Note: the PDK is modified. The flow below ran on ASAP7 with modified .lib files, in which the cells' delays, pin capacitances and power were randomly rescaled. The results are therefore not those of the original ASAP7. The other PDK files (.lef, .gds, wire RC) are unchanged.

File: src/rtl/spi_responder_pkg.sv
// -----------------------------------------------------------------------------
// spi_responder_pkg
//   Shared definitions for the SPI responder and its master counterpart:
//   mode codes, frame-length lookup and the responder state encoding.
// -----------------------------------------------------------------------------
package spi_responder_pkg;

   // Mode codes are shared with the SPI master, so the encoding is fixed.
   typedef enum logic [1:0] {
      MODE_W8   = 2'd0,
      MODE_W9   = 2'd1,
      MODE_RD16 = 2'd2,
      MODE_OFF  = 2'd3
   } mode_e;

   typedef enum logic [1:0] {
      ST_IDLE  = 2'd0,
      ST_SHIFT = 2'd1,
      ST_DONE  = 2'd2
   } state_e;

   localparam int unsigned BITCNT_W = 5;
   localparam int unsigned RX_W     = 9;
   localparam int unsigned TX_W     = 16;

   // Number of sclk rises that make up one frame in the given mode.
   function automatic logic [BITCNT_W-1:0] frame_len(input mode_e m);
      logic [BITCNT_W-1:0] len;
      case (m)
         MODE_W8:   len = 5'd8;
         MODE_W9:   len = 5'd9;
         MODE_RD16: len = 5'd16;
         default:   len = 5'd0;
      endcase
      return len;
   endfunction

endpackage

File: src/rtl/spi_responder_edge_sync.sv
// -----------------------------------------------------------------------------
// spi_responder_edge_sync
//   Multi-flop synchronizer for an asynchronous level, followed by one extra
//   flop so that single-cycle rise/fall pulses can be derived in the clk domain.
// Ports
//   clk     in   system clock
//   rst_n   in   asynchronous active-low reset
//   d_i     in   asynchronous input level
//   rise_o  out  1-cycle pulse on a synchronized 0->1 transition
//   fall_o  out  1-cycle pulse on a synchronized 1->0 transition
// -----------------------------------------------------------------------------
module spi_responder_edge_sync #(
   parameter int unsigned SYNC_STG = 2
) (
   input  logic clk,
   input  logic rst_n,
   input  logic d_i,
   output logic rise_o,
   output logic fall_o
);

   logic [SYNC_STG-1:0] sync_q;
   logic                prev_q;
   logic                level_s;

   assign level_s = sync_q[SYNC_STG-1];

   // NOTE: non-blocking assignments let every flop sample the pre-edge value,
   // which is what makes this a shift chain rather than a single wire.
   always_ff @(posedge clk or negedge rst_n) begin
      if (!rst_n) begin
         sync_q <= '0;
         prev_q <= 1'b0;
      end else begin
         sync_q <= {sync_q[SYNC_STG-2:0], d_i};
         prev_q <= level_s;
      end
   end

   assign rise_o = level_s & ~prev_q;
   assign fall_o = ~level_s & prev_q;

endmodule

File: src/rtl/spi_responder.sv
// -----------------------------------------------------------------------------
// spi_responder
//   Target side of the board SPI link (no chip-select). Frames are delimited by
//   bit count (8/9 write bits, 16 read bits) and by an idle timeout.
// Ports
//   clk        in   system clock, >=6x sclk rate
//   rst_n      in   asynchronous active-low reset
//   mode       in   0=write 8b, 1=write 9b, 2=read 16b, 3=disabled
//   sclk       in   serial clock from master (async)
//   din        in   serial data from master, MSB first
//   dout       out  serial data to master, MSB first
//   tx_word    in   read data, captured while idle
//   tx_valid   in   tx_word valid
//   tx_ack     out  1-cycle pulse: tx_word captured
//   rx_word    out  received word, right-justified
//   rx_valid   out  1-cycle pulse: rx_word updated
//   tx_done    out  1-cycle pulse: 16 read bits shifted out
//   frame_err  out  1-cycle pulse: timeout abort or read underrun
//   busy       out  high while a frame is in progress
// -----------------------------------------------------------------------------
module spi_responder
   import spi_responder_pkg::*;
#(
   parameter int unsigned TIMEOUT  = 64,
   parameter int unsigned SYNC_STG = 2
) (
   input  logic            clk,
   input  logic            rst_n,
   input  logic [1:0]      mode,
   input  logic            sclk,
   input  logic            din,
   output logic            dout,
   input  logic [TX_W-1:0] tx_word,
   input  logic            tx_valid,
   output logic            tx_ack,
   output logic [RX_W-1:0] rx_word,
   output logic            rx_valid,
   output logic            tx_done,
   output logic            frame_err,
   output logic            busy
);

   localparam int unsigned TO_W = $clog2(TIMEOUT + 1);

   // ---------------------------------------------------------------- inputs
   logic                sclk_rise;
   logic                sclk_fall;
   logic [SYNC_STG-1:0] din_sync_q;
   logic                din_s;
   mode_e               mode_in;

   spi_responder_edge_sync #(
      .SYNC_STG (SYNC_STG)
   ) u_sclk_sync (
      .clk    (clk),
      .rst_n  (rst_n),
      .d_i    (sclk),
      .rise_o (sclk_rise),
      .fall_o (sclk_fall)
   );

   // din goes through the same depth as sclk so the sampled bit lines up with
   // the detected rise.
   always_ff @(posedge clk or negedge rst_n) begin
      if (!rst_n) begin
         din_sync_q <= '0;
      end else begin
         din_sync_q <= {din_sync_q[SYNC_STG-2:0], din};
      end
   end

   assign din_s   = din_sync_q[SYNC_STG-1];
   assign mode_in = mode_e'(mode);

   // ----------------------------------------------------------------- state
   state_e                state_q,     state_d;
   mode_e                 mode_q,      mode_d;
   logic [BITCNT_W-1:0]   bitcnt_q,    bitcnt_d;
   logic [RX_W-1:0]       rx_sh_q,     rx_sh_d;
   logic [TX_W-1:0]       tx_sh_q,     tx_sh_d;
   logic [TO_W-1:0]       idle_cnt_q,  idle_cnt_d;
   logic                  loaded_q,    loaded_d;
   logic                  underrun_q,  underrun_d;
   logic [RX_W-1:0]       rx_word_q,   rx_word_d;
   logic                  rx_valid_q,  rx_valid_d;
   logic                  tx_ack_q,    tx_ack_d;
   logic                  tx_done_q,   tx_done_d;
   logic                  frame_err_q, frame_err_d;

   always_ff @(posedge clk or negedge rst_n) begin
      if (!rst_n) begin
         state_q     <= ST_IDLE;
         mode_q      <= MODE_W8;
         bitcnt_q    <= '0;
         rx_sh_q     <= '0;
         tx_sh_q     <= '0;
         idle_cnt_q  <= '0;
         loaded_q    <= 1'b0;
         underrun_q  <= 1'b0;
         rx_word_q   <= '0;
         rx_valid_q  <= 1'b0;
         tx_ack_q    <= 1'b0;
         tx_done_q   <= 1'b0;
         frame_err_q <= 1'b0;
      end else begin
         state_q     <= state_d;
         mode_q      <= mode_d;
         bitcnt_q    <= bitcnt_d;
         rx_sh_q     <= rx_sh_d;
         tx_sh_q     <= tx_sh_d;
         idle_cnt_q  <= idle_cnt_d;
         loaded_q    <= loaded_d;
         underrun_q  <= underrun_d;
         rx_word_q   <= rx_word_d;
         rx_valid_q  <= rx_valid_d;
         tx_ack_q    <= tx_ack_d;
         tx_done_q   <= tx_done_d;
         frame_err_q <= frame_err_d;
      end
   end

   // -------------------------------------------------------- next state
   always_comb begin
      // NOTE: every signal gets a default before the case so no path can
      // leave one unassigned, which would otherwise infer a latch.
      state_d     = state_q;
      mode_d      = mode_q;
      bitcnt_d    = bitcnt_q;
      rx_sh_d     = rx_sh_q;
      tx_sh_d     = tx_sh_q;
      idle_cnt_d  = idle_cnt_q;
      loaded_d    = loaded_q;
      underrun_d  = underrun_q;
      rx_word_d   = rx_word_q;
      rx_valid_d  = 1'b0;
      tx_ack_d    = 1'b0;
      tx_done_d   = 1'b0;
      frame_err_d = 1'b0;

      case (state_q)
         ST_IDLE: begin
            bitcnt_d   = '0;
            idle_cnt_d = '0;
            if ((mode_in != MODE_OFF) && sclk_rise) begin
               // The first rise is bit 1 of the new frame. A read frame that
               // starts without a captured word is flagged as an underrun; the
               // shift register is already zero in that case.
               state_d    = ST_SHIFT;
               mode_d     = mode_in;
               rx_sh_d    = {rx_sh_q[RX_W-2:0], din_s};
               bitcnt_d   = 5'd1;
               underrun_d = (mode_in == MODE_RD16) && !loaded_q;
            end else if ((mode_in == MODE_RD16) && !loaded_q && tx_valid) begin
               // One capture per read frame; the word is held until the frame
               // that consumes it completes or aborts.
               tx_sh_d  = tx_word;
               tx_ack_d = 1'b1;
               loaded_d = 1'b1;
            end
         end

         ST_SHIFT: begin
            if (sclk_rise || sclk_fall) begin
               idle_cnt_d = '0;
            end else begin
               idle_cnt_d = idle_cnt_q + 1'b1;
            end

            if (sclk_rise) begin
               rx_sh_d  = {rx_sh_q[RX_W-2:0], din_s};
               bitcnt_d = bitcnt_q + 1'b1;
               if (bitcnt_d == frame_len(mode_q)) begin
                  state_d = ST_DONE;
               end
            end

            // The master samples on rise, so the next bit is presented on fall.
            if (sclk_fall && (mode_q == MODE_RD16)) begin
               tx_sh_d = {tx_sh_q[TX_W-2:0], 1'b0};
            end

            if (!sclk_rise && !sclk_fall && (idle_cnt_q == TO_W'(TIMEOUT - 1))) begin
               state_d     = ST_IDLE;
               frame_err_d = 1'b1;
               underrun_d  = 1'b0;
               if (mode_q == MODE_RD16) begin
                  loaded_d = 1'b0;
                  tx_sh_d  = '0;
               end
            end
         end

         ST_DONE: begin
            state_d  = ST_IDLE;
            bitcnt_d = '0;
            if (mode_q == MODE_RD16) begin
               tx_done_d   = 1'b1;
               frame_err_d = underrun_q;
               underrun_d  = 1'b0;
               loaded_d    = 1'b0;
               tx_sh_d     = '0;
            end else begin
               rx_valid_d = 1'b1;
               if (mode_q == MODE_W9) begin
                  rx_word_d = rx_sh_q;
               end else begin
                  rx_word_d = {1'b0, rx_sh_q[7:0]};
               end
            end
         end

         default: begin
            state_d = ST_IDLE;
         end
      endcase
   end

   // --------------------------------------------------------------- outputs
   // A disabled responder keeps dout low while idle, whatever is pending.
   assign dout      = tx_sh_q[TX_W-1] & ~((state_q == ST_IDLE) && (mode_in == MODE_OFF));
   assign tx_ack    = tx_ack_q;
   assign rx_word   = rx_word_q;
   assign rx_valid  = rx_valid_q;
   assign tx_done   = tx_done_q;
   assign frame_err = frame_err_q;
   assign busy      = (state_q != ST_IDLE);

endmodule

File: config.mk
export PLATFORM = asap7
export DESIGN_NAME = spi_responder
export DESIGN_NICKNAME = d
export VERILOG_FILES = /design/src/rtl/spi_responder_pkg.sv /design/src/rtl/spi_responder_edge_sync.sv /design/src/rtl/spi_responder.sv
export SDC_FILE = /design/constraint.sdc
export NUM_CORES = 1
export LEC_CHECK = 0
export ABC_AREA = 1
export BUFFER_PORTS_ARGS = -buffer_cell BUFx4_ASAP7_75t_R
export CORE_ASPECT_RATIO = 2
export CORE_MARGIN = 3
export CORE_UTILIZATION = 30
export CORNER = WC
export DETAILED_ROUTE_END_ITERATION = 16
export PLACE_DENSITY_LB_ADDON = 0.2
export SLEW_MARGIN = 15
export SYNTH_ARGS = -nofsm -noshare
export SYNTH_HDL_FRONTEND = slang
export SYNTH_HIERARCHICAL = 1
export SYNTH_MINIMUM_KEEP_SIZE = 0
export SYNTH_SLANG_ARGS = --single-unit
export WC_NLDM_LIB_FILES = /design/modified/asap7sc7p5t_AO_RVT_SS_nldm_211120.lib /design/modified/asap7sc7p5t_INVBUF_RVT_SS_nldm_220122.lib /design/modified/asap7sc7p5t_OA_RVT_SS_nldm_211120.lib /design/modified/asap7sc7p5t_SIMPLE_RVT_SS_nldm_211120.lib /design/modified/asap7sc7p5t_SEQ_RVT_SS_nldm_220123.lib
File: constraint.sdc
# times in ps, capacitances in fF
create_clock -name clk -period 400 [get_ports clk]
set_input_delay 60 -clock clk [delete_from_list [all_inputs] [get_ports clk]]
set_output_delay 60 -clock clk [all_outputs]
set_load 2 [all_outputs]
File: asap7_excerpts/config.mk
# Excerpt of asap7/config.mk
# The design's config.mk overrides what is set with ?=.
export DONT_USE_CELLS          = *x1p*_ASAP7* *xp*_ASAP7*
export DONT_USE_CELLS          += SDF* ICG*
export MIN_ROUTING_LAYER       ?= M2
export MIN_CLK_ROUTING_LAYER   ?= M4
export MAX_ROUTING_LAYER       ?= M7
File: asap7_excerpts/tech.lef
# Excerpt of asap7/lef/asap7_tech_1x_201209.lef
LAYER M2
  TYPE ROUTING ;
  DIRECTION HORIZONTAL ;
  WIDTH 0.018 ;
  PITCH 0.045 0.036 ;
END M2
LAYER M3
  TYPE ROUTING ;
  DIRECTION VERTICAL ;
  PITCH 0.036 ;
  WIDTH 0.018 ;
END M3
LAYER M4
  TYPE ROUTING ;
  DIRECTION HORIZONTAL ;
  PITCH 0.048 ;
  WIDTH 0.024 ;
END M4
LAYER M5
  TYPE ROUTING ;
  DIRECTION VERTICAL ;
  PITCH 0.048 ;
  WIDTH 0.024 ;
END M5
LAYER M6
  TYPE ROUTING ;
  DIRECTION HORIZONTAL ;
  PITCH 0.064 ;
  WIDTH 0.032 ;
END M6
LAYER M7
  TYPE ROUTING ;
  DIRECTION VERTICAL ;
  PITCH 0.064 ;
  WIDTH 0.032 ;
  TYPE ROUTING ;
  DIRECTION VERTICAL ;
END M7
# Excerpt of asap7/lef/asap7sc7p5t_28_R_1x_220121a.lef
SITE asap7sc7p5t
  CLASS CORE ;
  SIZE 0.054 BY 0.270 ;
END asap7sc7p5t
File: asap7_excerpts/setRC.tcl
# Excerpt of asap7/setRC.tcl
# kohm/um and fF/um, for estimates until the routed wires are extracted.
set_layer_rc -layer M2 -resistance 4.62311E-02 -capacitance 1.84542E-01
set_layer_rc -layer M3 -resistance 3.63251E-02 -capacitance 1.53955E-01
set_layer_rc -layer M4 -resistance 2.03083E-02 -capacitance 1.89434E-01
set_layer_rc -layer M5 -resistance 1.93005E-02 -capacitance 1.71593E-01
set_layer_rc -layer M6 -resistance 1.18619E-02 -capacitance 1.76146E-01
set_layer_rc -layer M7 -resistance 1.25311E-02 -capacitance 1.47030E-01
set_wire_rc -signal -resistance 3.23151E-02 -capacitance 1.73323E-01
set_wire_rc -clock -resistance 5.13971E-02 -capacitance 1.44549E-01
File: asap7_excerpts/modified/cells.lib
/* modified .lib (not the original values) */
/* Excerpt of the modified library that the flow read. It holds, for a selection of cell families,
   the type with the most total area after synthesis of the first run. Some cells of the worst setup
   path after layout of the first run are included. Delay tables are given for some arcs of that
   path, cut to the rows and columns near its slews and loads. Further tables are examples, with
   their first few index points only. All files have the units and conditions of the first. Other
   cells, attributes and tables are omitted. */
/* /design/modified/asap7sc7p5t_AO_RVT_SS_nldm_211120.lib (modified) */
library (asap7sc7p5t_AO_RVT_SS_nldm_211120) {
  delay_model : table_lookup;
  capacitive_load_unit (1,ff);
  leakage_power_unit : "1pW";
  time_unit : "1ps";
  voltage_unit : "1V";
  nom_voltage : 0.63;
  lu_table_template (delay_template_7x7_x1) {
    variable_1 : input_net_transition;
    variable_2 : total_output_net_capacitance;
  }
  power_lut_template (power_template_7x7_x1) {
    variable_1 : input_transition_time;
    variable_2 : total_output_net_capacitance;
  }
  cell (AOI21x1_ASAP7_75t_R) {
    area : 0.11664;
    leakage_power () {
      value : 2658.89;
    }
    pin (Y) {
      direction : output;
      function : "(!A1 * !B) + (!A2 * !B)";
      timing () {
        related_pin : "A1";
        timing_sense : negative_unate;
        timing_type : combinational;
        cell_rise (delay_template_7x7_x1) {
          index_1 ("5, 10");
          index_2 ("0.36, 0.72");
          values ( \
            "10.1174, 12.1823", \
            "11.1161, 13.196" \
          );
        }
      }
      internal_power () {
        related_pin : "B";
        when : "(!A1 * !A2)";
        rise_power (power_template_7x7_x1) {
          index_1 ("5, 10");
          index_2 ("0.36, 0.72, 1.44");
          values ( \
            "0.345121, 0.349347, 0.353458", \
            "0.339174, 0.341415, 0.347232" \
          );
        }
      }
    }
    pin (A1) {
      direction : input;
      capacitance : 0.947094;
    }
    pin (A2) {
      direction : input;
      capacitance : 0.814524;
    }
    pin (B) {
      direction : input;
      capacitance : 0.981042;
    }
  }
}
/* /design/modified/asap7sc7p5t_INVBUF_RVT_SS_nldm_220122.lib (modified) */
library (asap7sc7p5t_INVBUF_RVT_SS_nldm_211120) {
  lu_table_template (delay_template_7x7_x1) {
    variable_1 : input_net_transition;
    variable_2 : total_output_net_capacitance;
  }
  cell (BUFx2_ASAP7_75t_R) {
    area : 0.0729;
    leakage_power () {
      value : 2338.52;
    }
    pin (Y) {
      direction : output;
      function : "A";
    }
    pin (A) {
      direction : input;
      capacitance : 0.410265;
    }
  }
  cell (BUFx3_ASAP7_75t_R) {
    area : 0.08748;
    pin (Y) {
      direction : output;
      function : "A";
      timing () {
        related_pin : "A";
        timing_sense : positive_unate;
        timing_type : combinational;
        cell_rise (delay_template_7x7_x1) {
          index_1 ("10, 20, 40, 80");
          index_2 ("5.76, 11.52, 23.04");
          values ( \
            "20.3087, 27.9005, 42.7856", \
            "22.5431, 30.1323, 45.0191", \
            "26.5742, 34.1579, 49.0648", \
            "32.5944, 40.2361, 55.0898" \
          );
        }
      }
    }
    pin (A) {
      direction : input;
      capacitance : 0.476043;
    }
  }
  cell (INVx1_ASAP7_75t_R) {
    area : 0.04374;
    leakage_power () {
      value : 1039.52;
    }
    pin (Y) {
      direction : output;
      function : "!A";
    }
    pin (A) {
      direction : input;
      capacitance : 0.526677;
    }
  }
  cell (INVx3_ASAP7_75t_R) {
    area : 0.0729;
    pin (Y) {
      direction : output;
      function : "!A";
      timing () {
        related_pin : "A";
        timing_sense : negative_unate;
        timing_type : combinational;
        cell_fall (delay_template_7x7_x1) {
          index_1 ("10, 20, 40");
          index_2 ("1.44, 2.88");
          values ( \
            "7.97504, 10.1378", \
            "10.5476, 13.5237", \
            "14.064, 18.3464" \
          );
        }
      }
    }
    pin (A) {
      direction : input;
      capacitance : 1.49437;
    }
  }
}
/* /design/modified/asap7sc7p5t_OA_RVT_SS_nldm_211120.lib (modified) */
library (asap7sc7p5t_OA_RVT_SS_nldm_211120) {
  lu_table_template (delay_template_7x7_x1) {
    variable_1 : input_net_transition;
    variable_2 : total_output_net_capacitance;
  }
  cell (OA21x2_ASAP7_75t_R) {
    area : 0.10206;
    pin (Y) {
      direction : output;
      function : "(A1 * B) + (A2 * B)";
      timing () {
        related_pin : "A2";
        timing_sense : positive_unate;
        timing_type : combinational;
        cell_rise (delay_template_7x7_x1) {
          index_1 ("40, 80, 160");
          index_2 ("1.44, 2.88");
          values ( \
            "28.521, 32.5257", \
            "35.3573, 39.4337", \
            "44.8257, 48.9607" \
          );
        }
      }
    }
    pin (A1) {
      direction : input;
      capacitance : 0.559175;
    }
    pin (A2) {
      direction : input;
      capacitance : 0.591787;
    }
    pin (B) {
      direction : input;
      capacitance : 0.579453;
    }
  }
  cell (OAI21x1_ASAP7_75t_R) {
    area : 0.11664;
    leakage_power () {
      value : 2615.62;
    }
    pin (Y) {
      direction : output;
      function : "(!A1 * !A2) + (!B)";
    }
    pin (A1) {
      direction : input;
      capacitance : 1.12078;
    }
    pin (A2) {
      direction : input;
      capacitance : 0.95306;
    }
    pin (B) {
      direction : input;
      capacitance : 1.27264;
    }
  }
}
/* /design/modified/asap7sc7p5t_SIMPLE_RVT_SS_nldm_211120.lib (modified) */
library (asap7sc7p5t_SIMPLE_RVT_SS_nldm_211120) {
  lu_table_template (delay_template_7x7_x1) {
    variable_1 : input_net_transition;
    variable_2 : total_output_net_capacitance;
  }
  power_lut_template (power_template_7x7_x1) {
    variable_1 : input_transition_time;
    variable_2 : total_output_net_capacitance;
  }
  cell (AND3x1_ASAP7_75t_R) {
    area : 0.08748;
    leakage_power () {
      value : 2668.81;
    }
    pin (Y) {
      direction : output;
      function : "(A * B * C)";
      timing () {
        related_pin : "A";
        timing_sense : positive_unate;
        timing_type : combinational;
        cell_rise (delay_template_7x7_x1) {
          index_1 ("5, 10, 20");
          index_2 ("0.72, 1.44");
          values ( \
            "29.4503, 34.8078", \
            "30.562, 35.8879", \
            "33.1102, 38.4517" \
          );
        }
      }
    }
    pin (A) {
      direction : input;
      capacitance : 0.466368;
    }
    pin (B) {
      direction : input;
      capacitance : 0.434463;
    }
    pin (C) {
      direction : input;
      capacitance : 0.433792;
    }
  }
  cell (NAND2x1_ASAP7_75t_R) {
    area : 0.08748;
    leakage_power () {
      value : 1438.06;
    }
    pin (Y) {
      direction : output;
      function : "(!A) + (!B)";
      timing () {
        related_pin : "A";
        timing_sense : negative_unate;
        timing_type : combinational;
        cell_fall (delay_template_7x7_x1) {
          index_1 ("40, 80");
          index_2 ("2.88, 5.76");
          values ( \
            "19.311, 27.69", \
            "24.4927, 34.1947" \
          );
        }
      }
    }
    pin (A) {
      direction : input;
      capacitance : 1.06363;
    }
    pin (B) {
      direction : input;
      capacitance : 1.06311;
    }
  }
  cell (NOR2x1_ASAP7_75t_R) {
    area : 0.08748;
    leakage_power () {
      value : 1690.66;
    }
    pin (Y) {
      direction : output;
      function : "(!A * !B)";
      timing () {
        related_pin : "B";
        timing_sense : negative_unate;
        timing_type : combinational;
        cell_rise (delay_template_7x7_x1) {
          index_1 ("5, 10, 20");
          index_2 ("1.44, 2.88, 5.76");
          values ( \
            "13.7167, 21.1951, 36.0554", \
            "14.7924, 22.3307, 37.2096", \
            "17.2102, 24.8031, 39.6846" \
          );
        }
      }
      internal_power () {
        related_pin : "B";
        rise_power (power_template_7x7_x1) {
          index_1 ("5, 10");
          index_2 ("0.72, 1.44, 2.88");
          values ( \
            "0.179063, 0.181669, 0.1831", \
            "0.174262, 0.177388, 0.180003" \
          );
        }
      }
    }
    pin (A) {
      direction : input;
      capacitance : 0.921401;
    }
    pin (B) {
      direction : input;
      capacitance : 0.936541;
    }
  }
  cell (OR2x2_ASAP7_75t_R) {
    area : 0.08748;
    pin (Y) {
      direction : output;
      function : "(A) + (B)";
      timing () {
        related_pin : "B";
        timing_sense : positive_unate;
        timing_type : combinational;
        cell_rise (delay_template_7x7_x1) {
          index_1 ("10, 20");
          index_2 ("1.44, 2.88, 5.76");
          values ( \
            "15.292, 18.2569, 23.7407", \
            "17.3008, 20.2904, 25.7382" \
          );
        }
      }
    }
    pin (A) {
      direction : input;
      capacitance : 0.368967;
    }
    pin (B) {
      direction : input;
      capacitance : 0.37972;
    }
  }
  cell (OR3x1_ASAP7_75t_R) {
    area : 0.08748;
    leakage_power () {
      value : 1478.14;
    }
    pin (Y) {
      direction : output;
      function : "(A) + (B) + (C)";
    }
    pin (A) {
      direction : input;
      capacitance : 0.42836;
    }
    pin (B) {
      direction : input;
      capacitance : 0.398504;
    }
    pin (C) {
      direction : input;
      capacitance : 0.398911;
    }
  }
  cell (TIEHIx1_ASAP7_75t_R) {
    area : 0.04374;
    leakage_power () {
      value : 1.51222;
    }
    pin (H) {
      direction : output;
      function : "1";
    }
  }
  cell (XOR2x2_ASAP7_75t_R) {
    area : 0.16038;
    leakage_power () {
      value : 3357.36;
    }
    pin (Y) {
      direction : output;
      function : "(A * !B) + (!A * B)";
      timing () {
        related_pin : "A";
        timing_sense : positive_unate;
        timing_type : combinational;
        when : "!B";
        cell_rise (delay_template_7x7_x1) {
          index_1 ("5, 10");
          index_2 ("1.44, 2.88");
          values ( \
            "31.7487, 37.6169", \
            "33.1486, 39.0043" \
          );
        }
      }
    }
    pin (A) {
      direction : input;
      capacitance : 0.915035;
    }
    pin (B) {
      direction : input;
      capacitance : 0.973248;
    }
  }
}
/* /design/modified/asap7sc7p5t_SEQ_RVT_SS_nldm_220123.lib (modified) */
library (asap7sc7p5t_SEQ_RVT_SS_nldm_220123) {
  lu_table_template (delay_template_7x7) {
    variable_1 : input_net_transition;
    variable_2 : total_output_net_capacitance;
  }
  power_lut_template (passive_power_template_7x1) {
    variable_1 : input_transition_time;
  }
  cell (DFFASRHQNx1_ASAP7_75t_R) {
    area : 0.37908;
    leakage_power () {
      value : 6286.89;
    }
    pin (QN) {
      direction : output;
      function : "IQN";
      timing () {
        related_pin : "CLK";
        timing_sense : non_unate;
        timing_type : rising_edge;
        cell_rise (delay_template_7x7) {
          index_1 ("20, 40, 80");
          index_2 ("1.44, 2.88, 5.76");
          values ( \
            "76.6472, 88.2403, 107.43", \
            "82.6001, 94.1906, 113.388", \
            "91.9736, 103.566, 122.763" \
          );
        }
      }
    }
    pin (CLK) {
      direction : input;
      capacitance : 0.4904;
      internal_power () {
        when : "(!D * !RESETN * !SETN * !QN)";
        rise_power (passive_power_template_7x1) {
          index_1 ("5, 10");
          values ( \
            "0.371469, 0.368718" \
          );
        }
      }
    }
    pin (D) {
      direction : input;
      capacitance : 0.596426;
    }
    pin (RESETN) {
      direction : input;
      capacitance : 0.795548;
    }
    pin (SETN) {
      direction : input;
      capacitance : 1.15984;
    }
    ff (IQN,IQNN) {
      clear : "!SETN";
      clocked_on : "CLK";
      next_state : "!D";
      preset : "!RESETN";
    }
  }
}
# results with the modified .lib
Cells and area after synthesis of the first run, for the excerpt's cell types:

Instances and area
* DFFASRHQNx1: number 61, total area 23.124 um2
* NOR2x1: number 63, total area 5.511 um2
* AOI21x1: number 32, total area 3.732 um2
* NAND2x1: number 34, total area 2.974 um2
* INVx1: number 64, total area 2.799 um2
* OAI21x1: number 12, total area 1.400 um2
* BUFx2: number 16, total area 1.166 um2
* OR3x1: number 10, total area 0.875 um2
* OA21x2: number 6, total area 0.612 um2
* OR2x2: number 4, total area 0.350 um2
* AND3x1: number 3, total area 0.262 um2
* BUFx3: number 3, total area 0.262 um2
* XOR2x2: number 1, total area 0.160 um2
* INVx3: number 2, total area 0.146 um2
* TIEHIx1: number 2, total area 0.087 um2
* types not in the excerpt (16): number 68, total area 7.363 um2
* all cells: number 381, total area 50.826 um2

Cell delays on the worst setup path of the routed design of the first run:

Loads are pin plus wire capacitance. Wire resistance can move a delay away from a plain table lookup.

* kind: flip-flop to flip-flop
* clock arrival at the launching flip-flop: 51.7 ps

Arc by arc
* DFFASRHQNx1: arc CLK -> QN, edges rise -> rise, input wire delay 0.0 ps, input slew 23.1 ps, fanout 2, output load 3.03 fF, arc delay 90.0 ps, output arrival 141.7 ps
* INVx2: arc A -> Y, edges rise -> fall, input wire delay 0.3 ps, input slew 55.8 ps, fanout 1, output load 1.05 fF, arc delay 16.5 ps, output arrival 158.6 ps
* NOR2x1: arc B -> Y, edges fall -> rise, input wire delay 0.1 ps, input slew 16.7 ps, fanout 7, output load 4.57 fF, arc delay 32.4 ps, output arrival 191.1 ps
* NAND2x1: arc A -> Y, edges rise -> fall, input wire delay 0.7 ps, input slew 62.5 ps, fanout 2, output load 3.15 fF, arc delay 23.0 ps, output arrival 214.8 ps
* NOR2x2: arc B -> Y, edges fall -> rise, input wire delay 0.3 ps, input slew 26.6 ps, fanout 6, output load 5.41 fF, arc delay 25.5 ps, output arrival 240.5 ps
* INVx3: arc A -> Y, edges rise -> fall, input wire delay 0.7 ps, input slew 39.0 ps, fanout 2, output load 2.46 fF, arc delay 16.8 ps, output arrival 258.0 ps
* NAND2x1: arc A -> Y, edges fall -> rise, input wire delay 0.2 ps, input slew 17.3 ps, fanout 1, output load 0.49 fF, arc delay 11.6 ps, output arrival 269.7 ps
* OR2x2: arc B -> Y, edges rise -> rise, input wire delay 0.0 ps, input slew 12.0 ps, fanout 2, output load 4.54 fF, arc delay 21.6 ps, output arrival 291.4 ps
* BUFx3: arc A -> Y, edges rise -> rise, input wire delay 0.2 ps, input slew 22.3 ps, fanout 16, output load 18.09 fF, arc delay 36.6 ps, output arrival 328.2 ps
* OA21x2: arc A2 -> Y, edges rise -> rise, input wire delay 5.1 ps, input slew 61.2 ps, fanout 1, output load 0.47 fF, arc delay 29.4 ps, output arrival 362.8 ps
* OR2x2: arc B -> Y, edges rise -> rise, input wire delay 0.0 ps, input slew 11.0 ps, fanout 1, output load 0.82 fF, arc delay 14.2 ps, output arrival 377.0 ps

* arrival time: 377.1 ps
* data required time: 426.4 ps
* path slack: 49.3 ps

# results with the modified .lib
==> results of run 1 <==
==> synth_stat cells, drive strengths merged <==
library cell and number:
AO32 4, OR3 10, OR2 4, AOI211 1, TIEHI 2, AO22 3, AOI21 32, XOR2 1
INV 70, NOR2 67, OA21 6, AND2 2, OR5 1, AND3 3, OAI21 12, OR4 2
NAND3 2, OA22 1, BUF 23, AO21 38, DFFASRHQN 61, NAND2 36
==> flip-flops by register name, summed over array words and instances (netlist names) <==
signal,flops
tx_ack,1
u_sclk_sync/prev_q,1
tx_sh_q,16
rx_sh_q,9
bitcnt_q,5
rx_word,9
u_sclk_sync/sync_q,2
underrun_q,1
din_sync_q,2
loaded_q,1
idle_cnt_q,7
tx_done,1
state_q,2
rx_valid,1
frame_err,1
mode_q,2
==> logic make-up after synthesis <==
group / after synthesis
flip-flops: 61
AND/OR/NAND/NOR: 127
other: 2
XOR/XNOR: 1
AO/OA/AOI/OAI: 97
buffers and inverters: 93
==> routing by layer <==
metal / share of wire (%) / wire (µm) / GRT usage [%]
M2: 37 / 368 / 6.38
M3: 52 / 518 / 7.18
M4: 8.1 / 81 / 1.65
M5: 3.3 / 33 / 1.12
M6: 0 / 0 / 0
M7: 0 / 0 / 0
==> worst paths after layout <==
| kind | end | slack (ps) | startpoint |
|---|---|---|---|
| min | u_sclk_sync/sync_q[0] | 8 | sclk |
| min reg2reg | din_sync_q[1] | 55 | din_sync_q[0] |
| max | loaded_q | 49 | u_sclk_sync/prev_q |
| max in group asynchronous | idle_cnt_q[6] | 306 | rst_n |
| min in group asynchronous | idle_cnt_q[2] | 12 | rst_n |
| max reg2reg | loaded_q | 49 | u_sclk_sync/prev_q |
==> critical path: cells and delay by family (launching register included) <==
family                 cells  cell delay (ps)
and+or+nand+nor            6              128
AOI/OAI and AO/OA          1               29
buffers and inverters      3               70
DFF                        1               90
==> power by group through the flow <==
stage | sequential (mW) | clock (mW) | combinational [mW]
after floorplan | 0.352 | 0 | 0.325
after global placement | 0.358 | 0 | 0.357
after detailed placement | 0.358 | 0 | 0.358
after CTS | 0.354 | 0.125 | 0.359
after global routing | 0.357 | 0.129 | 0.376
final | 0.353 | 0.122 | 0.354
==> area by class of cell <==
| type | instances | area [µm²] | share of cell area (%) |
|---|---|---|---|
| Clock buffer | 9 | 0.919 | 1.50 |
| Clock inverter | 7 | 0.714 | 1.17 |
| Inverter | 70 | 3.30 | 5.38 |
| Multi-Input combinational cell | 225 | 22.1 | 36.0 |
| Sequential cell | 61 | 23.1 | 37.7 |
| Tap cell | 134 | 3.91 | 6.38 |
| Tie cell | 61 | 2.67 | 4.36 |
| Timing Repair Buffer | 46 | 4.56 | 7.45 |
==> metrics by stage <==
| stage | power [mW] | util [%] |
|---|---|---|
| floorplan | 0.677 | - |
| global placement | 0.715 | 36.1 |
| detailed placement | 0.716 | 36.1 |
| CTS | 0.838 | 37.1 |
| global route | 0.861 | 37.1 |
| finish | 0.830 | 37.1 |
==> impl_metrics.json, run 1 <==
{
  "synth-simple-area-share_pct": 22.9,
  "place_inst": 597,
  "hold_viol_final": 0,
  "switchingPower_mw": 0.274,
  "cp_cell_sequence": "INVx2, NOR2x1, NAND2x1, NOR2x2, INVx3, NAND2x1, OR2x2, BUFx3, OA21x2, OR2x2",
  "cts_tree": "done",
  "io_pins": 38,
  "netlist_instances": 381,
  "grt.total_usage_pct": 3.37,
  "routed_wl_um": 1000,
  "grt_pass1_vias": 3249,
  "slowest_stage": "DFFASRHQNx1",
  "share_comb_of_total_power_pct": 42.7,
  "finalSetupTns_ps": 0,
  "setup_violations": 0,
  "syn-cell-area_um2": 50.8,
  "mostFrequentLayoutCells": "INVx1, NOR2x1, DFFASRHQNx1, TIEHIx1, BUFx4",
  "core_region_area_um2": 165,
  "finalClockSkew_ps": 5.17,
  "ctsResizeCount": 0,
  "reg2regPathDepth": 10,
  "rows": 67,
  "grt_max_degree": 62,
  "initial_core_util_pct": 30.8,
  "hold_path_depth": 1,
  "htreeDepth": 3,
  "crit_path_start_kind": "flip-flop",
  "die_area_um2": 371,
  "switching_share_pct": 33.0,
  "viasPerCell": 5.19,
  "clockBufferDepth": 2,
  "die_h_um": 24.4,
  "globalplace.congestion": 0.531,
  "syn-mean-instance-area_um2": 0.133,
  "drtAntennaViolNets": 0,
  "cp_data_arrival_time_ps": 377,
  "cts_root_buffer": "BUFx4",
  "dp_slack_ps": 55.3,
  "dr.pass1.iters": 4,
  "fin_crit_ps": 351,
  "drive_gt1_share_pct": 18.4,
  "pwr-share-seq_pct": 42.6,
  "crit_type": "reg -> reg",
  "relSlewSlack_pct": 28.0,
  "yosys-top-cells-area": "DFFASRHQNx1, NOR2x1, AOI21x1, AO21x1, NAND2x1",
  "p_int_mw": 0.555,
  "hp-class": "in -> reg",
  "path_clk_slew_ps": 23,
  "yosys_register_bits": 61,
  "yosysUniqueCellTypes": 31,
  "whs_ps": 7.77,
  "area_delta_synth_final_pct": 20.5,
  "clock_latency_ps": 53,
  "p_clk_share_pct": 14.7,
  "num_vias": 3182,
  "drv_slew": 0,
  "yosys.area.top_type": "DFFASRHQNx1",
  "yosysWarnings": 33,
  "die-width_um": 15.2,
  "grt_first_pass_wirelength_um": 1600,
  "port_buffers": 37,
  "synth_comb_area_leader": "simple AND/OR/NAND/NOR gates",
  "cts.sinks": 61,
  "final_common_cell": "INVx1",
  "cts-hold-fix-buffers": 0,
  "status": "finished clean",
  "leakage_nw": 818,
  "drc_errors": 0,
  "worstPathMaxFanout": 16,
  "synth-compound-area-share_pct": 20.2,
  "cts_setup_buffers": 0,
  "fin_crit_sh_pct": 87.7,
  "synth_xor_area_share_pct": 0.316,
  "slowest_delay_ps": 90,
  "diodes": 0,
  "synth_adder_area_share_pct": 0,
  "end_kind": "flip-flop",
  "setup_ws_ps": 49.3,
  "power_density_mw_per_mm2": 13600,
  "final_cells": 613,
  "placed_area_um2": 59.6,
  "cap_viol_max_count": 0,
  "required_ps": 426,
  "wire_per_inst_um": 1.63,
  "peakVddDrop_mv": 2.92,
  "hpwlAfterDp_um": 775,
  "drtIter0Drc": 55,
  "synth.top_cell.area_share_pct": 45.5,
  "gr-total-overflow": 0,
  "nNetsFinal": 497,
  "fmax_mhz": 2850,
  "rsz0062_at_grt": "no",
  "fin_area_um2": 61.3,
  "ys_seq_area_share_pct": 45.5,
  "cts_buffers": 9,
  "worst_pin_slew_ps": 230,
  "fillers": 852
}
Note: power is estimated with default switching activity, not from simulation.
==> inputs of run 2 (changes only) <==
CELL_PAD_IN_SITES_DETAIL_PLACEMENT = 1   (was unset)
CELL_PAD_IN_SITES_GLOBAL_PLACEMENT = 1   (was unset)
# results with the modified .lib
==> run 2 against run 1 <==
Net effect:
- sequential cell count unchanged
- critical endpoint is now tx_sh_q[15]
- design area decreased by 0.31%
- highest routed layer unchanged
- power decreased by 1.2%
- clock skew decreased by 1.6 ps
- register-to-register slack about the same
- critical path depth unchanged
- core utilization decreased by 0.11 points
==> impl_metrics.json, run 2 (same netlist as run 1, synthesis figures left out) <==
{
  "num_vias": 3279,
  "peakVddDrop_mv": 2.65,
  "finalSetupTns_ps": 0,
  "required_ps": 424,
  "cts_tree": "done",
  "largest_reg_flops": 16,
  "multi_input_area_um2": 22.1,
  "clockBufferDepth": 2,
  "final_cells": 613,
  "setup_violations": 0,
  "cp_data_arrival_time_ps": 373,
  "leakage_nw": 810,
  "port_buffers": 37,
  "hpwlAfterDp_um": 819,
  "cts_root_buffer": "BUFx4",
  "grt_max_degree": 62,
  "fin_crit_sh_pct": 87.3,
  "crit_type": "reg -> reg",
  "cts.sinks": 61,
  "worstPathMaxFanout": 16,
  "cts-hold-fix-buffers": 0,
  "fmax_mhz": 2860,
  "drc_errors": 0,
  "cts_buffers": 9,
  "path_clk_slew_ps": 21,
  "regArea_um2": 23.1,
  "hold_viol_final": 0,
  "drv_slew": 0,
  "viasPerCell": 5.35,
  "core_region_area_um2": 165,
  "grt_first_pass_wirelength_um": 1660,
  "diodes": 0,
  "nNetsFinal": 497,
  "rows": 67,
  "die-width_um": 15.2,
  "finalPower_mw": 0.820,
  "finalClockSkew_ps": 3.62,
  "end_kind": "flip-flop",
  "globalplace.congestion": 0.530,
  "io_pins": 38,
  "drive_gt1_share_pct": 18.4,
  "cts_setup_buffers": 0,
  "critPathLaunch": "u_sclk_sync/prev_q",
  "grt_pass1_vias": 3398,
  "fillers": 1025,
  "top_register": "tx_sh_q",
  "status": "finished clean",
  "clock_latency_ps": 51,
  "die_h_um": 24.4,
  "power_density_mw_per_mm2": 13400,
  "hold_start": "din",
  "r2r_start": "u_sclk_sync/prev_q",
  "wire_per_inst_um": 1.69,
  "crit_path_start_kind": "flip-flop",
  "place_inst": 597,
  "worst_pin_slew_ps": 185,
  "area_delta_synth_final_pct": 20.2,
  "drtAntennaViolNets": 0,
  "cap_viol_max_count": 0,
  "routed_wl_um": 1030,
  "relSlewSlack_pct": 42.1,
  "htreeDepth": 3,
  "gr-total-overflow": 0,
  "initial_core_util_pct": 30.8,
  "dr.pass1.iters": 4,
  "drtIter0Drc": 50,
  "ctsResizeCount": 0,
  "hp-class": "in -> reg",
  "rsz0062_at_grt": "no",
  "fin_crit_ps": 349,
  "final_common_cell": "INVx1",
  "die_area_um2": 371,
  "grt.total_usage_pct": 3.51,
  "mostFrequentLayoutCells": "INVx1, NOR2x1, DFFASRHQNx1, TIEHIx1, BUFx4"
}
## run 2: changes by cell type in the layout (fill, tap and decap cells not counted)
cell | before | now
INVx6 | 3 | 0
INVx5 | 1 | 0
INVx2 | 2 | 4
BUFx3 | 9 | 10
INVx4 | 4 | 3
INVx3 | 2 | 4
## run 2: layer usage
metal  wire length, µm  share of wire [%]  up-vias  GRT usage, %
M1                   -                  -     1308             -
M2                 375                 36     1864          6.45
M3                 546                 53       84          7.61
M4                  82                7.9       23          1.84
M5                  28                2.7        0          1.09
M6                   0                  0        0             0
M7                   0                  0        -             0
## run 2: per-stage QoR
step | util (%) | hold WS (ps) | setup slack [ps] | cell area (µm²)
after floorplan | - | 35.7 | 68.5 | 53.4
after global placement | 36.1 | 57.8 | 61.8 | 59.6
after detailed placement | 36.1 | 59.3 | 55.4 | 59.6
after CTS | 37.0 | 7.52 | 52.2 | 61.1
after global routing | 37.0 | 4.51 | 40.2 | 61.1
final | 37.0 | 9.02 | 50.8 | 61.1
## run 2: path summary, 6_finish.rpt
check                      slack (ps)            end  cells past startpoint
max                                51    tx_sh_q[15]                     10
min                                 9  din_sync_q[0]                      1
max reg2reg                        51    tx_sh_q[15]                     10
min reg2reg                        56  din_sync_q[1]                      1
max in group asynchronous         318     tx_sh_q[7]                      1
min in group asynchronous          23         tx_ack                      1
## run 2: power breakdown
part | internal, mW | total (mW) | leakage, nW | switching, mW
clock | 0.0547 | 0.110 | 29.5 | 0.0555
sequential | 0.323 | 0.354 | 209 | 0.0311
combinational | 0.176 | 0.356 | 572 | 0.180
## run 2: critical path: stages (launching register included)
cell and delay (ps):
DFFASRHQNx1 88, INVx2 16, NOR2x1 33, NAND2x1 23, NOR2x2 26, INVx3 17, NAND2x1 12, OR2x2 22
BUFx3 37, AOI21x1 26, OAI21x1 16
## run 2: area by class of cell
type	instances	share of cell area [%]
multi-input combinational	225	36.1
tie	61	4.37
inverter	70	5.40
tap	134	6.40
clock buffer	10	1.65
timing repair buffer	46	7.47
sequential	61	37.9
clock inverter	6	0.716
==> inputs of run 3 (changes only) <==
CELL_PAD_IN_SITES_DETAIL_PLACEMENT = 0   (was 1)
CELL_PAD_IN_SITES_GLOBAL_PLACEMENT = 2   (was 1)
# results with the modified .lib
==> run 3 against run 2 <==
Net effect:
- core utilization shrank 0.13 points
- clock power fell by 9%
- clock-buffer cell count decreased by 1
- sequential power barely moved
- critical path depth fell by 1
- first-iteration DRC count down 16%
- setup slack gained 0.20 ps
- via count shrank 1.8%
- routed wire length decreased by 1.5%
- design area is 0.36% lower
==> impl_metrics.json, run 3 (same netlist as run 1, synthesis figures left out) <==
{
  "status": "finished clean",
  "gr-max-usage-layer": "M3",
  "slowest_stage": "DFFASRHQNx1",
  "cts.sinks": 61,
  "die_area_um2": 371,
  "grt.total_usage_pct": 3.45,
  "core_region_area_um2": 165,
  "cts-hold-fix-buffers": 0,
  "mostFrequentLayoutCells": "INVx1, NOR2x1, DFFASRHQNx1, TIEHIx1, BUFx4",
  "end_kind": "flip-flop",
  "cts_tree": "done",
  "top_register": "tx_sh_q",
  "grt_util_m4_pct": 1.54,
  "required_ps": 423,
  "cp_cell_sequence": "NOR2x1, NAND2x1, NOR2x2, INVx3, NAND2x1, OR2x2, BUFx3, AOI21x1, OAI21x1",
  "htreeDepth": 3,
  "drv_slew": 0,
  "drtIter0Drc": 42,
  "hpwlAfterDp_um": 778,
  "path_clk_slew_ps": 20,
  "num_vias": 3219,
  "worstPathMaxFanout": 16,
  "crit_type": "reg -> reg",
  "largest_reg_flops": 16,
  "power_density_mw_per_mm2": 13300,
  "clockBufferDepth": 2,
  "nNetsFinal": 497,
  "rsz0062_at_grt": "no",
  "routed_wl_um": 1020,
  "cp_data_arrival_time_ps": 372,
  "fillers": 851,
  "peakVddDrop_mv": 3.05,
  "groute.layer.m2.usage_pct": 6.75,
  "diodes": 0,
  "rows": 67,
  "viasPerCell": 5.27,
  "drc_errors": 0,
  "clock_latency_ps": 51,
  "grt_max_degree": 62,
  "final_common_cell": "INVx1",
  "multi_input_area_um2": 22.1,
  "drtAntennaViolNets": 0,
  "hp-class": "in -> reg",
  "fin_crit_ps": 349,
  "wire_per_inst_um": 1.67,
  "fin_crit_sh_pct": 87.2,
  "placed_area_um2": 59.6,
  "drive_gt1_share_pct": 18.0,
  "cap_viol_max_count": 0,
  "setup_violations": 0,
  "leakage_nw": 806,
  "io_pins": 38,
  "gr-total-overflow": 0,
  "critPathTopFamily": "simple AND/OR/NAND/NOR gates",
  "globalplace.congestion": 0.533,
  "dr.pass1.iters": 4,
  "finalSetupTns_ps": 0,
  "cts_setup_buffers": 0,
  "hold_viol_final": 0,
  "cts_root_buffer": "BUFx4",
  "worst_pin_slew_ps": 224,
  "initial_core_util_pct": 30.8,
  "slowest_delay_ps": 95,
  "relSlewSlack_pct": 30.1,
  "die_h_um": 24.4,
  "fmax_mhz": 2870,
  "crit_path_start_kind": "flip-flop",
  "fin_area_um2": 60.9,
  "grtUsagem3_pct": 7.07,
  "die-width_um": 15.2,
  "regArea_um2": 23.1,
  "port_buffers": 37,
  "grt_first_pass_wirelength_um": 1600,
  "cp.buffers_inverters": 2,
  "finalClockSkew_ps": 3.40,
  "ctsResizeCount": 0,
  "crit_top_cell": "NAND2x1",
  "grt_pass1_vias": 3102,
  "area_delta_synth_final_pct": 19.7,
  "cts_buffers": 9
}
## run 3: cell types whose count changed in the layout (fill, tap and decap cells not counted), sizes merged
cell,change
BUF,-1
INV,-1
## run 3: path summary, 6_finish.rpt
kind                                             from            end  slack [ps]  depth (start not counted)
min in group asynchronous                       rst_n    bitcnt_q[3]          16                          1
max in group asynchronous                       rst_n     rx_sh_q[1]         309                          1
worst min register to register          din_sync_q[0]  din_sync_q[1]          59                          1
worst min-delay path                              din  din_sync_q[0]          10                          1
worst max-delay path            u_sclk_sync/sync_q[1]    tx_sh_q[15]          51                          9
worst max register to register  u_sclk_sync/sync_q[1]    tx_sh_q[15]          51                          9
## run 3: report_power, final
group	switching, mW	internal, mW	leakage, nW
logic	0.175	0.175	573
clock network	0.0518	0.0478	24.1
registers	0.0342	0.323	209
total	0.261	0.546	806
## run 3: area by class of cell
type | instances | area share, %
multi-input combinational | 225 | 36.3
tie | 61 | 4.38
sequential | 61 | 38.0
inverter | 70 | 5.41
clock buffer | 9 | 1.51
clock inverter | 5 | 0.503
timing repair buffer | 46 | 7.50
tap | 134 | 6.42
## run 3: per-stage QoR
stage                     power, mW  setup WS [ps]  hold slack, ps  util (%)  instances
after global placement        0.715           59.4            58.3      36.1        597
after detailed placement      0.716           55.6            59.4      36.1        597
after floorplan               0.677           68.5            35.7         -        440
final                         0.807           51.0            10.2      36.9        611
after global routing          0.839           39.1            5.26      36.9        611
after CTS                     0.817           52.6            7.81      36.9        611
## run 3: layer usage
layer | vias up | wire length (µm)
M3 | 115 | 520
M1 | 1306 | -
M6 | 0 | 0
M5 | 0 | 32
M4 | 29 | 88
M2 | 1769 | 377
M7 | - | 0
